[src/rtl/uart_rx.sv]
// 8N1 serial receiver: two-flop synchronised line, falling-edge start detect,
// mid-bit sampling, one-cycle valid / framing-error strobes.
module uart_rx #(
    parameter int CLKS_PER_BIT = 104
) (
    input  logic       clk,
    input  logic       i_reset,
    input  logic       i_enable,
    input  logic       i_rx,
    output logic [7:0] o_data,
    output logic       o_valid,
    output logic       o_frame_err,
    output logic       o_busy
);

    localparam int HALF_BIT = CLKS_PER_BIT / 2;
    localparam int CW       = $clog2(CLKS_PER_BIT);

    localparam logic [1:0] S_IDLE  = 2'd0;
    localparam logic [1:0] S_START = 2'd1;
    localparam logic [1:0] S_DATA  = 2'd2;
    localparam logic [1:0] S_STOP  = 2'd3;

    localparam logic [CW-1:0] CNT_HALF_END = CW'(HALF_BIT - 1);
    localparam logic [CW-1:0] CNT_BIT_END  = CW'(CLKS_PER_BIT - 1);
    localparam logic [CW-1:0] CNT_ZERO     = CW'(0);
    localparam logic [CW-1:0] CNT_ONE      = CW'(1);

    logic          r_sync1;
    logic          r_sync2;
    logic          r_prev;
    logic [1:0]    r_state;
    logic [CW-1:0] r_cnt;
    logic [2:0]    r_bit_idx;
    logic [7:0]    r_shift;
    logic [7:0]    r_data;
    logic          r_valid;
    logic          r_frame_err;

    logic          w_fall;
    logic [1:0]    w_state_nxt;
    logic [CW-1:0] w_cnt_nxt;
    logic [2:0]    w_idx_nxt;
    logic [7:0]    w_shift_nxt;
    logic [7:0]    w_data_nxt;
    logic          w_valid_nxt;
    logic          w_ferr_nxt;

    assign w_fall      = r_prev & ~r_sync2;
    assign o_data      = r_data;
    assign o_valid     = r_valid;
    assign o_frame_err = r_frame_err;
    assign o_busy      = (r_state != S_IDLE);

    // Line synchroniser plus previous-value flop for edge detection
    always_ff @(posedge clk or posedge i_reset) begin
        if (i_reset) begin
            r_sync1 <= 1'b1;
            r_sync2 <= 1'b1;
            r_prev  <= 1'b1;
        end else begin
            r_sync1 <= i_rx;
            r_sync2 <= r_sync1;
            r_prev  <= r_sync2;
        end
    end

    // Frame state machine: next-state, counters, shift register and strobes
    always_comb begin
        w_state_nxt = r_state;
        w_cnt_nxt   = r_cnt;
        w_idx_nxt   = r_bit_idx;
        w_shift_nxt = r_shift;
        w_data_nxt  = r_data;
        w_valid_nxt = 1'b0;
        w_ferr_nxt  = 1'b0;
        if (!i_enable) begin
            w_state_nxt = S_IDLE;
            w_cnt_nxt   = CNT_ZERO;
            w_idx_nxt   = 3'd0;
        end else begin
            case (r_state)
                S_IDLE: begin
                    w_cnt_nxt = CNT_ZERO;
                    w_idx_nxt = 3'd0;
                    if (w_fall) begin
                        w_state_nxt = S_START;
                    end else begin
                        w_state_nxt = S_IDLE;
                    end
                end
                S_START: begin
                    if (r_cnt == CNT_HALF_END) begin
                        w_cnt_nxt = CNT_ZERO;
                        // A start bit that is already high again was a glitch
                        if (!r_sync2) begin
                            w_state_nxt = S_DATA;
                        end else begin
                            w_state_nxt = S_IDLE;
                        end
                    end else begin
                        w_cnt_nxt = r_cnt + CNT_ONE;
                    end
                end
                S_DATA: begin
                    if (r_cnt == CNT_BIT_END) begin
                        w_cnt_nxt              = CNT_ZERO;
                        w_shift_nxt[r_bit_idx] = r_sync2;
                        if (r_bit_idx == 3'd7) begin
                            w_idx_nxt   = 3'd0;
                            w_state_nxt = S_STOP;
                        end else begin
                            w_idx_nxt   = r_bit_idx + 3'd1;
                        end
                    end else begin
                        w_cnt_nxt = r_cnt + CNT_ONE;
                    end
                end
                S_STOP: begin
                    if (r_cnt == CNT_BIT_END) begin
                        w_cnt_nxt = CNT_ZERO;
                        if (r_sync2) begin
                            w_valid_nxt = 1'b1;
                            w_data_nxt  = r_shift;
                        end else begin
                            w_ferr_nxt  = 1'b1;
                        end
                        // An edge landing on the exit cycle must not be lost
                        if (w_fall) begin
                            w_state_nxt = S_START;
                        end else begin
                            w_state_nxt = S_IDLE;
                        end
                    end else begin
                        w_cnt_nxt = r_cnt + CNT_ONE;
                    end
                end
                default: begin
                    w_state_nxt = S_IDLE;
                    w_cnt_nxt   = CNT_ZERO;
                    w_idx_nxt   = 3'd0;
                end
            endcase
        end
    end

    // State and output registers
    always_ff @(posedge clk or posedge i_reset) begin
        if (i_reset) begin
            r_state     <= S_IDLE;
            r_cnt       <= CNT_ZERO;
            r_bit_idx   <= 3'd0;
            r_shift     <= 8'h00;
            r_data      <= 8'h00;
            r_valid     <= 1'b0;
            r_frame_err <= 1'b0;
        end else begin
            r_state     <= w_state_nxt;
            r_cnt       <= w_cnt_nxt;
            r_bit_idx   <= w_idx_nxt;
            r_shift     <= w_shift_nxt;
            r_data      <= w_data_nxt;
            r_valid     <= w_valid_nxt;
            r_frame_err <= w_ferr_nxt;
        end
    end

endmodule
[config.mk]
export PLATFORM = ihp-sg13g2
export DESIGN_NAME = uart_rx
export DESIGN_NICKNAME = d
export VERILOG_FILES = /design/src/rtl/uart_rx.sv
export SDC_FILE = /design/constraint.sdc
export NUM_CORES = 1
export LEC_CHECK = 0
export ABC_AREA = 1
export BUFFER_PORTS_ARGS = -buffer_cell sg13g2_buf_2
export CAP_MARGIN = 40
export CORE_MARGIN = 35
export CORE_UTILIZATION = 50
export CTS_BUF_LIST = sg13g2_buf_4 sg13g2_buf_8
export DETAILED_ROUTE_END_ITERATION = 10
export GPL_TIMING_DRIVEN = 0
export PLACE_DENSITY = 0.71
export SLEW_MARGIN = 20
export SYNTH_ARGS = -nofsm -noshare
export SYNTH_HDL_FRONTEND = slang
export SYNTH_SLANG_ARGS = --single-unit
[constraint.sdc]
create_clock -name clk -period 2.05 [get_ports clk]
set_clock_uncertainty 0.15 [all_clocks]
set_input_delay 0.1025 -clock clk [delete_from_list [all_inputs] [get_ports clk]]
set_output_delay 0.1025 -clock clk [all_outputs]
set_load 0.1 [all_outputs]
==> results.md, run 1 <==
- Delay-heaviest family, CP: simple AND/OR/NAND/NOR gates
- Pre-antenna DRT Iters: 4
- Post-cts resize count: 0
- Synth Warn #: 1
- Initial antenna violation count: 0
- Maximum buffer depth of the clock tree: 2
- Worst slew pin tran: 295 ps
- Dpl hpwl: 3390 microns
- Reg2Reg Setup Slack: 690 ps
- Slew Limit Fails: 0
- TritonCTS clock tree: done
- Int Pwr: 1.06 mW
- Final setup fails: 0
- Placed instance area: 2950 sq um
- Setup Buffers After CTS: 0
- Max Cap Violations: 0
- Area of the core: 5030 sq um
- Worst slack at placement: 716 ps
- Initial DRC count: 54
- Post-Synthesis Cells: 174
- Syn avg cell area: 15.8 sq um
- Post-synth top cells: 38 x nand2_1, 33 x dfrbpq_1, 23 x inv_1
- Seq/Total Area, Yosys: 58.7%
- DR vias: 1198
- Mapped Area: 2750 sq um
- DRC viols: 0
- Ys flop type: dfrbpq_1
- CP Cell Sequence: nand2_2, nor2_2, nand2_2, nor2_2, nand2_2, buf_4, buf_1, o21ai_1
- Fraction of layout cells with a size suffix above 1: 17.2%
- Leak pwr: 128 nW
- TritonCTS Sinks: 33
- Crit Path Category: flip-flop to flip-flop
- H-tree depth: 3
- Setup_tns: 0 ps
- Clk pin slew, worst setup/hold paths: 40 ps
- Total power draw: 1.27 mW
- Most frequent cell after synthesis: nand2_1
- CP Data Arrival Time: 1290 ps
- DR vias/cell: 5.57
- Global-route wire length before repair: 7000 microns
- Final WS setup: 690 ps
- Min-delay worst type: flip-flop to flip-flop
- Top Layer Used: Metal4
- VDD IR max: 0.00197 V
- Max frequency: 735 MHz
- Share of the synthesized area in the top cell type: 58.7%
- Routed WL: 4380 microns
- Die Y: 144 microns
- Most used cell along the critical path: nand2_2
- Metal2 wire length: 2260 microns
- Largest net degree at the start of global routing: 9
- Fin nets: 214
- WP buf/inv: 2
- Fin area: 3150 sq um
- Routability cong.: 0.496
- Comb pwr share: 4.8%
- Syn_nets: 178
- Vias in the first global route: 1213
- Main area contributors after synthesis: dfrbpq_1 59%, nand2_1 10%, o21ai_1 6.6%
- Row Count: 18
- CP peak stage delay: 210 ps
- Metal3 Wirelength: 2060 microns
- P_sw: 0.205 mW
- DIE AREA: 20800 sq um
- GRT overflow: 0
- PD cells: 403 nW/um^2
- Root Driver: buf_4
- Metal4 WL post-DR: 58 microns
- Cts hold-fix bufs: 2
- Sequential Power Share: 69.5%
- Final hold vios: 0
- RSZ-0062 raised after global routing: false
- Crit start category: flip-flop
- Number of max-fanout violations in the final report: 0
- Final cell count without fillers: 215
- Final period utilization: 66.3%
- Total CTS buffers: 9
- Net Sw Frac: 16.2%
- Area delta synth->final: 14.3%
- Worst-skew pair later-pin latency: 220 ps
- CP max FO: 8
- Port Buffers: 14
- Tapcell Cnt: 0
- Critical Path Sink Type: flip-flop
- Tot GR Track Use: 3.00%
- Placed insts: 197
- Worst EP required: 1980 ps
- Post-layout min period: 1360 ps
- I/O pin cnt: 15
- Clock share of power: 25.7%
- Library cells used by synthesis: 19
- FF+latch count, synth: 33
- Final ANT Viol Nets: 0
- Status: completed
- Slew Limit Headroom: 88.2%
- Slowest cell on the critical path: dfrbpq_1
- Starting Density: 54.8%
- WL/cell: 20.3 microns
- Die Wd: 144 microns
- Synth area leader: dfrbpq_1
- Antenna diodes: 0
layout make-up:
class / count / area (sq um)
fill: 281 / 1880
multi-input combinational: 112 / 947
inverter: 27 / 161
sequential: 33 / 1620
timing repair buffer: 25 / 225
clock inverter: 7 / 38.1
buffer: 2 / 29.0
clock buffer: 9 / 131
layer usage:
metal   GRT usage (%)  vias up
Metal1              -      660
Metal2           6.92      527
Metal3           5.25       11
Metal4              0        0
Metal5              0        -
stage by stage:
| step | utilization (%) | hold slack, ps |
|---|---|---|
| floorplan | - | 3.34 |
| global placement | 57.3 | 40.2 |
| detailed placement | 58.6 | 38.7 |
| CTS | 62.6 | 51.6 |
| global route | 62.6 | 54.7 |
| finish | 62.6 | 49.7 |
kinds of logic (layout without fill, tap and decap cells):
kind of cell	after synthesis	in the layout	share of synthesized area [%]
xor gates and xnor gates	1	1	0.527
and+or+nand+nor	87	87	25.8
AOI/OAI and AO/OA	24	24	8.04
buffers and inverters	29	70	6.92
DFF	33	33	58.7
power groups by stage:
stage / registers [mW] / clock network (mW) / logic, mW
after floorplan: 0.890 / 0 / 0.0418
after global placement: 0.891 / 0 / 0.0540
after detailed placement: 0.891 / 0 / 0.0596
after CTS: 0.881 / 0.339 / 0.0620
after global routing: 0.881 / 0.364 / 0.0668
final: 0.881 / 0.326 / 0.0611
cells in the final DEF (no fill, tap or decap), types with 3 or more instances in the layout:
cell type | Yosys | routed
nand2_1 | 38 | 38
dfrbpq_1 | 33 | 33
inv_1 | 23 | 30
o21ai_1 | 20 | 20
nor2_1 | 15 | 15
nand3_1 | 14 | 14
buf_2 | 0 | 14
buf_4 | 2 | 11
buf_1 | 0 | 9
nor3_1 | 7 | 7
nor2_2 | 4 | 4
nand2_2 | 3 | 3
a21oi_1 | 3 | 3
registers in the layout, indices dropped and copies added (netlist names):
register and cells:
r_bit_idx 3, r_cnt 7, o_valid 1, r_sync2 1
r_prev 1, r_shift 8, o_frame_err 1, r_state 2
r_sync1 1, o_data 8
worst paths after layout:
| check | from | end | cells after the start |
|---|---|---|---|
| max | r_cnt[0] | o_data[2] | 8 |
| min | r_sync1 | r_sync2 | 0 |
| max reg2reg | r_cnt[0] | o_data[2] | 8 |
| min reg2reg | r_sync1 | r_sync2 | 0 |
| max in group asynchronous | i_reset | r_cnt[2] | 4 |
| min in group asynchronous | i_reset | r_cnt[4] | 3 |
worst reg2reg max path: cells and delay by family, from the launching register on:
kind / cells / stage delay (ps)
flip-flops: 1 / 210
buffers and inverters: 2 / 260
AO/OA/AOI/OAI: 1 / 120
AND/OR/NAND/NOR: 5 / 500
(Power assumes the default switching activity.)
==> run 2: changes to the inputs <==
clock period = 1.4 ns   (was 2.05 ns; I/O delays follow)
==> run 2 against run 1 <==
Global-route usage about the same. Die area unchanged. Worst setup slack got worse by 570 ps. Via count increased by 1.8%. Critical path depth increased by 1. First-iteration DRC count decreased by 13%. Critical path type unchanged. Critical endpoint is now r_bit_idx[1].
==> results.md, run 2 (synthesis results as in run 1) <==
- Status: completed (unchanged)
- DR vias: 1220 (was 1198)
- Tapcell Cnt: 0 (unchanged)
- DIE AREA: 20800 sq um (unchanged)
- Largest net degree at the start of global routing: 9 (unchanged)
- GRT overflow: 0 (unchanged)
- Reg2reg start: r_cnt[0] (unchanged)
- WP buf/inv: 2 (unchanged)
- Leak pwr: 127 nW (was 128 nW)
- Starting Density: 54.8% (unchanged)
- Final period utilization: 91.4% (was 66.3%)
- Root Driver: buf_4 (unchanged)
- WHS: 45.4 ps (was 49.7 ps)
- Routed WL: 4420 microns (was 4380 microns)
- Pre-antenna DRT Iters: 4 (unchanged)
- Port Buffers: 14 (unchanged)
- Worst slack at placement: 71.8 ps (was 716 ps)
- Max frequency: 781 MHz (was 735 MHz)
- Most used cell along the critical path: nand2_1 (was nand2_2)
- Filler cells: 268 (was 281)
- CP max FO: 8 (unchanged)
- Vias in the first global route: 1203 (was 1213)
- Most frequent cells in the layout: 37 x nand2_1, 33 x dfrbpq_1, 30 x inv_1 (was 38 x nand2_1, 33 x dfrbpq_1, 30 x inv_1)
- Final hold vios: 0 (unchanged)
- Area of the core: 5030 sq um (unchanged)
- Post-layout min period: 1280 ps (was 1360 ps)
- CP peak stage delay: 210 ps (about the same)
- Fin nets: 218 (was 214)
- Slowest cell on the critical path: dfrbpq_1 (unchanged)
- Max Cap Violations: 0 (unchanged)
- Area delta synth->final: 15.6% (was 14.3%)
- TritonCTS clock tree: done (unchanged)
- VDD IR max: 0.00660 V (was 0.00197 V)
- Worst slew pin tran: 291 ps (was 295 ps)
- PD cells: 587 nW/um^2 (was 403 nW/um^2)
- CP Cell Sequence: nand2_2, nor2_2, nand2_2, inv_2, buf_1, nand2_1, nand2_1, nand2_1, o21ai_1 (was nand2_2, nor2_2, nand2_2, nor2_2, nand2_2, buf_4, buf_1, o21ai_1)
- Final ANT Viol Nets: 0 (unchanged)
- Tot GR Track Use: 2.98% (was 3.00%)
- Final setup fails: 0 (unchanged)
- Final WS setup: 120 ps (was 690 ps)
- Crit Path Category: flip-flop to flip-flop (unchanged)
- Clk pin slew, worst setup/hold paths: 40 ps (about the same)
- RSZ-0062 raised after global routing: false (unchanged)
- Number of max-fanout violations in the final report: 0 (unchanged)
- Routability cong.: 0.499 (was 0.496)
- Fraction of layout cells with a size suffix above 1: 18.3% (was 17.2%)
- Register area: 1620 sq um (unchanged)
- Dpl hpwl: 3340 microns (was 3390 microns)
- Min-delay worst type: flip-flop to flip-flop (unchanged)
- Worst-skew pair later-pin latency: 220 ps (about the same)
- Total power draw: 1.87 mW (was 1.27 mW)
- Initial antenna violation count: 0 (unchanged)
- TritonCTS Sinks: 33 (unchanged)
- Delay-heaviest family, CP: simple AND/OR/NAND/NOR gates (unchanged)
- Row Count: 18 (unchanged)
- Die Wd: 144 microns (unchanged)
- Critical Path Sink Type: flip-flop (unchanged)
- Setup_tns: 0 ps (unchanged)
- Slew Limit Headroom: 88.4% (was 88.2%)
- WL/cell: 20.2 microns (was 20.3 microns)
- Commonest non-fill, non-tap cell in the layout: nand2_1 (unchanged)
- HP Start: r_sync1 (unchanged)
- DR vias/cell: 5.57 (about the same)
- Worst EP required: 1330 ps (was 1980 ps)
- I/O pin cnt: 15 (unchanged)
- Total CTS buffers: 9 (unchanged)
- Multi-input logic area: 951 sq um (was 947 sq um)
- Initial DRC count: 47 (was 54)
- Crit start category: flip-flop (unchanged)
- CP startpoint: r_cnt[0] (unchanged)
- DRC viols: 0 (unchanged)
- Slew Limit Fails: 0 (unchanged)
- Global-route wire length before repair: 7140 microns (was 7000 microns)
- H-tree depth: 3 (unchanged)
- Maximum buffer depth of the clock tree: 2 (unchanged)
- Die Y: 144 microns (unchanged)
- CP Data Arrival Time: 1210 ps (was 1290 ps)
- Antenna diodes: 0 (unchanged)
-- run 2: cell count changes in the layout (fill, tap and decap cells not counted), sizes merged --
cell	change
buf	+4
-- run 2: path summary, 6_finish.rpt --
check                      cells past startpoint            to  slack [ps]
setup reg to reg                               9  r_bit_idx[1]         120
min in group asynchronous                      3      r_cnt[4]         100
max in group asynchronous                      4     o_data[0]         710
hold reg to reg                                0       r_sync2          50
setup / recovery                               9  r_bit_idx[1]         120
hold / removal                                 0       r_sync2          50
-- run 2: repair_timing --
| item | 4_1_cts | 5_1_grt |
|---|---|---|
| setup buffers | 0 | 4 |
| hold buffers | 2 | 0 |
| endpoints found under the hold margin | 4 | 0 |
| gates resized for setup | 0 | 2 |
| setup endpoints to repair | 0 | 6 |
-- run 2: area by class of cell --
cell class / count / share of cell area, %
Sequential cell: 33 / 50.8
Multi-Input combinational cell: 112 / 29.9
Timing Repair Buffer: 29 / 8.09
Inverter: 27 / 5.07
Clock buffer: 9 / 4.10
Clock inverter: 7 / 1.20
Buffer: 2 / 0.912
-- run 2: per-stage QoR --
step | utilization, % | area [sq um] | instances
final | 63.3 | 3180 | 219
after detailed placement | 58.7 | 2950 | 197
after global routing | 63.3 | 3180 | 219
after floorplan | - | 2760 | 174
after CTS | 62.7 | 3150 | 215
after global placement | 57.4 | 2880 | 188
-- run 2: routing by layer --
layer	GRT usage, %	routed length (microns)	vias to the layer above
Metal5	0	2	-
Metal4	0	89	2
Metal3	5.18	2020	29
Metal2	6.90	2300	526
Metal1	-	-	663
-- run 2: report_power, final --
part,total [mW],internal (mW),switching (mW)
clock network,0.490,0.250,0.240
registers,1.29,1.28,0.00751
logic,0.0903,0.0253,0.0651
total,1.87,1.56,0.312
==> run 3: changes to the inputs <==
ABC_CLOCK_PERIOD_IN_PS = 1400   (was default)
REMOVE_ABC_BUFFERS = 1   (was default)
==> run 3 against run 2 <==
Worst hold slack improved by 2.0 ps. Via count is 3.0% lower. Worst setup slack got worse by 24 ps. Register-to-register slack hardly changed. Combinational power fell by 3.8%. Core utilization decreased by 1.2 points. Critical endpoint is now r_shift[6].
==> results.md, run 3 (synthesis results as in run 1) <==
- Slew Limit Fails: 0 (unchanged)
- Final hold vios: 0 (unchanged)
- Port Buffers: 14 (unchanged)
- GRT overflow: 0 (unchanged)
- Crit start category: primary input (was flip-flop)
- DR vias: 1183 (was 1220)
- WHS: 47.4 ps (was 45.4 ps)
- Net Sw Frac: 16.3% (was 16.7%)
- Critical Path Sink Type: flip-flop (unchanged)
- DIE AREA: 20800 sq um (unchanged)
- Max frequency: 767 MHz (was 781 MHz)
- Dpl hpwl: 3430 microns (was 3340 microns)
- Setup Buffers After CTS: 0 (unchanged)
- Pre-antenna DRT Iters: 4 (unchanged)
- Tapcell Cnt: 0 (unchanged)
- Die Y: 144 microns (unchanged)
- Leak pwr: 129 nW (was 127 nW)
- Maximum buffer depth of the clock tree: 2 (unchanged)
- Routed WL: 4380 microns (was 4420 microns)
- Sequential Power Share: 69.4% (was 68.9%)
- RSZ-0062 raised after global routing: false (unchanged)
- CP Data Arrival Time: 1260 ps (was 1210 ps)
- Number of max-fanout violations in the final report: 0 (unchanged)
- Min-delay worst type: flip-flop to flip-flop (unchanged)
- Clk pin slew, worst setup/hold paths: 40 ps (about the same)
- Clock share of power: 25.9% (was 26.2%)
- Initial antenna violation count: 0 (unchanged)
- DRC viols: 0 (unchanged)
- CP max FO: 6 (was 8)
- Crit Path Category: primary input to flip-flop (was flip-flop to flip-flop)
- WL/cell: 20.6 microns (was 20.2 microns)
- Final period utilization: 93.2% (was 91.4%)
- Global-route wire length before repair: 7290 microns (was 7140 microns)
- Most frequent cells in the layout: 38 x nand2_1, 33 x dfrbpq_1, 30 x inv_1 (was 37 x nand2_1, 33 x dfrbpq_1, 30 x inv_1)
- PD cells: 595 nW/um^2 (was 587 nW/um^2)
- Antenna diodes: 0 (unchanged)
- Slew Limit Headroom: 87.7% (was 88.4%)
- Row Count: 18 (unchanged)
- I/O pin cnt: 15 (unchanged)
- Worst slew pin tran: 310 ps (was 291 ps)
- Total CTS buffers: 9 (unchanged)
- Largest net degree at the start of global routing: 9 (unchanged)
- Placed insts: 195 (was 197)
- Post-layout min period: 1300 ps (was 1280 ps)
- Commonest non-fill, non-tap cell in the layout: nand2_1 (unchanged)
- Final ANT Viol Nets: 0 (unchanged)
- Routability cong.: 0.492 (was 0.499)
- TritonCTS Sinks: 33 (unchanged)
- Vias in the first global route: 1225 (was 1203)
- Max Cap Violations: 0 (unchanged)
- Status: completed (unchanged)
- TritonCTS clock tree: done (unchanged)
- Starting Density: 54.8% (unchanged)
- Final setup fails: 0 (unchanged)
- Root Driver: buf_4 (unchanged)
- Worst EP required: 1350 ps (was 1330 ps)
- H-tree depth: 3 (unchanged)
- Fin nets: 212 (was 218)
- Area of the core: 5030 sq um (unchanged)
- VDD IR max: 0.00339 V (was 0.00660 V)
- Comb pwr share: 4.7% (was 4.8%)
- Worst-skew pair later-pin latency: 220 ps (about the same)
- Area delta synth->final: 13.4% (was 15.6%)
- Int Pwr: 1.56 mW (about the same)
- Initial DRC count: 62 (was 47)
- Fraction of layout cells with a size suffix above 1: 17.4% (was 18.3%)
- P_sw: 0.303 mW (was 0.312 mW)
- DR vias/cell: 5.55 (was 5.57)
- Final cell count without fillers: 213 (was 219)
- Setup_tns: 0 ps (unchanged)
- Die Wd: 144 microns (unchanged)
- Tot GR Track Use: 3.05% (was 2.98%)
run 3: cell count changes in the layout (fill, tap and decap cells not counted):
cell     delta
nand2_2     -1
nand2_1     +1
buf_1       -4
buf_4       -2
run 3: area by class of cell:
class | count | area, sq um
fillers | 281 | 1910
multi-input cells | 112 | 947
flip-flops and latches | 33 | 1620
clock inverters | 7 | 38.1
inverters | 27 | 161
clock buffers | 9 | 131
repair buffers | 25 | 229
run 3: worst paths after layout:
check	slack, ps	cells after the start	start	end
max in group asynchronous	620	4	i_reset	r_shift[7]
max reg2reg	110	8	r_cnt[0]	o_data[3]
min	50	0	r_sync1	r_sync2
min in group asynchronous	110	3	i_reset	r_shift[2]
max	100	7	i_enable	r_shift[6]
min reg2reg	50	0	r_sync1	r_sync2
run 3: metrics by stage:
step | instance area (sq um) | setup slack, ps | power (mW) | util, %
4_1_cts | 3120 | 35.1 | 1.88 | 62.0
5_1_grt | 3120 | 6.33 | 1.92 | 62.1
2_1_floorplan | 2730 | -26.2 | 1.36 | -
3_5_place_dp | 2920 | 54.5 | 1.39 | 58.0
3_3_place_gp | 2850 | 159 | 1.38 | 56.7
6_report | 3120 | 95.8 | 1.86 | 62.1
run 3: power by group through the flow:
stage / clock, mW / sequential (mW) / combinational [mW]
floorplan: 0 / 1.30 / 0.0584
global route: 0.538 / 1.29 / 0.0961
global placement: 0 / 1.31 / 0.0751
finish: 0.482 / 1.29 / 0.0869
detailed placement: 0 / 1.30 / 0.0848
CTS: 0.498 / 1.29 / 0.0884
run 3: what timing repair did:
action	in CTS	in global routing
endpoints found under the setup margin	0	5
gates resized for setup	0	2
hold buffers	2	0
hold endpoints to repair	4	0
run 3: layer usage:
metal | vias up | wire length (microns) | track usage [%]
Metal1 | 650 | - | -
Metal2 | 524 | 2170 | 7.21
Metal3 | 9 | 2140 | 5.20
Metal4 | 0 | 70 | 0
Metal5 | - | 0 | 0
run 3: worst max-delay path, stage by stage:
cell,delay [ps]
dlygate4sd3_1,350
buf_2,90
nand3_1,280
nor2_2,190
nand3_1,150
nor2_1,80
a21oi_1,40
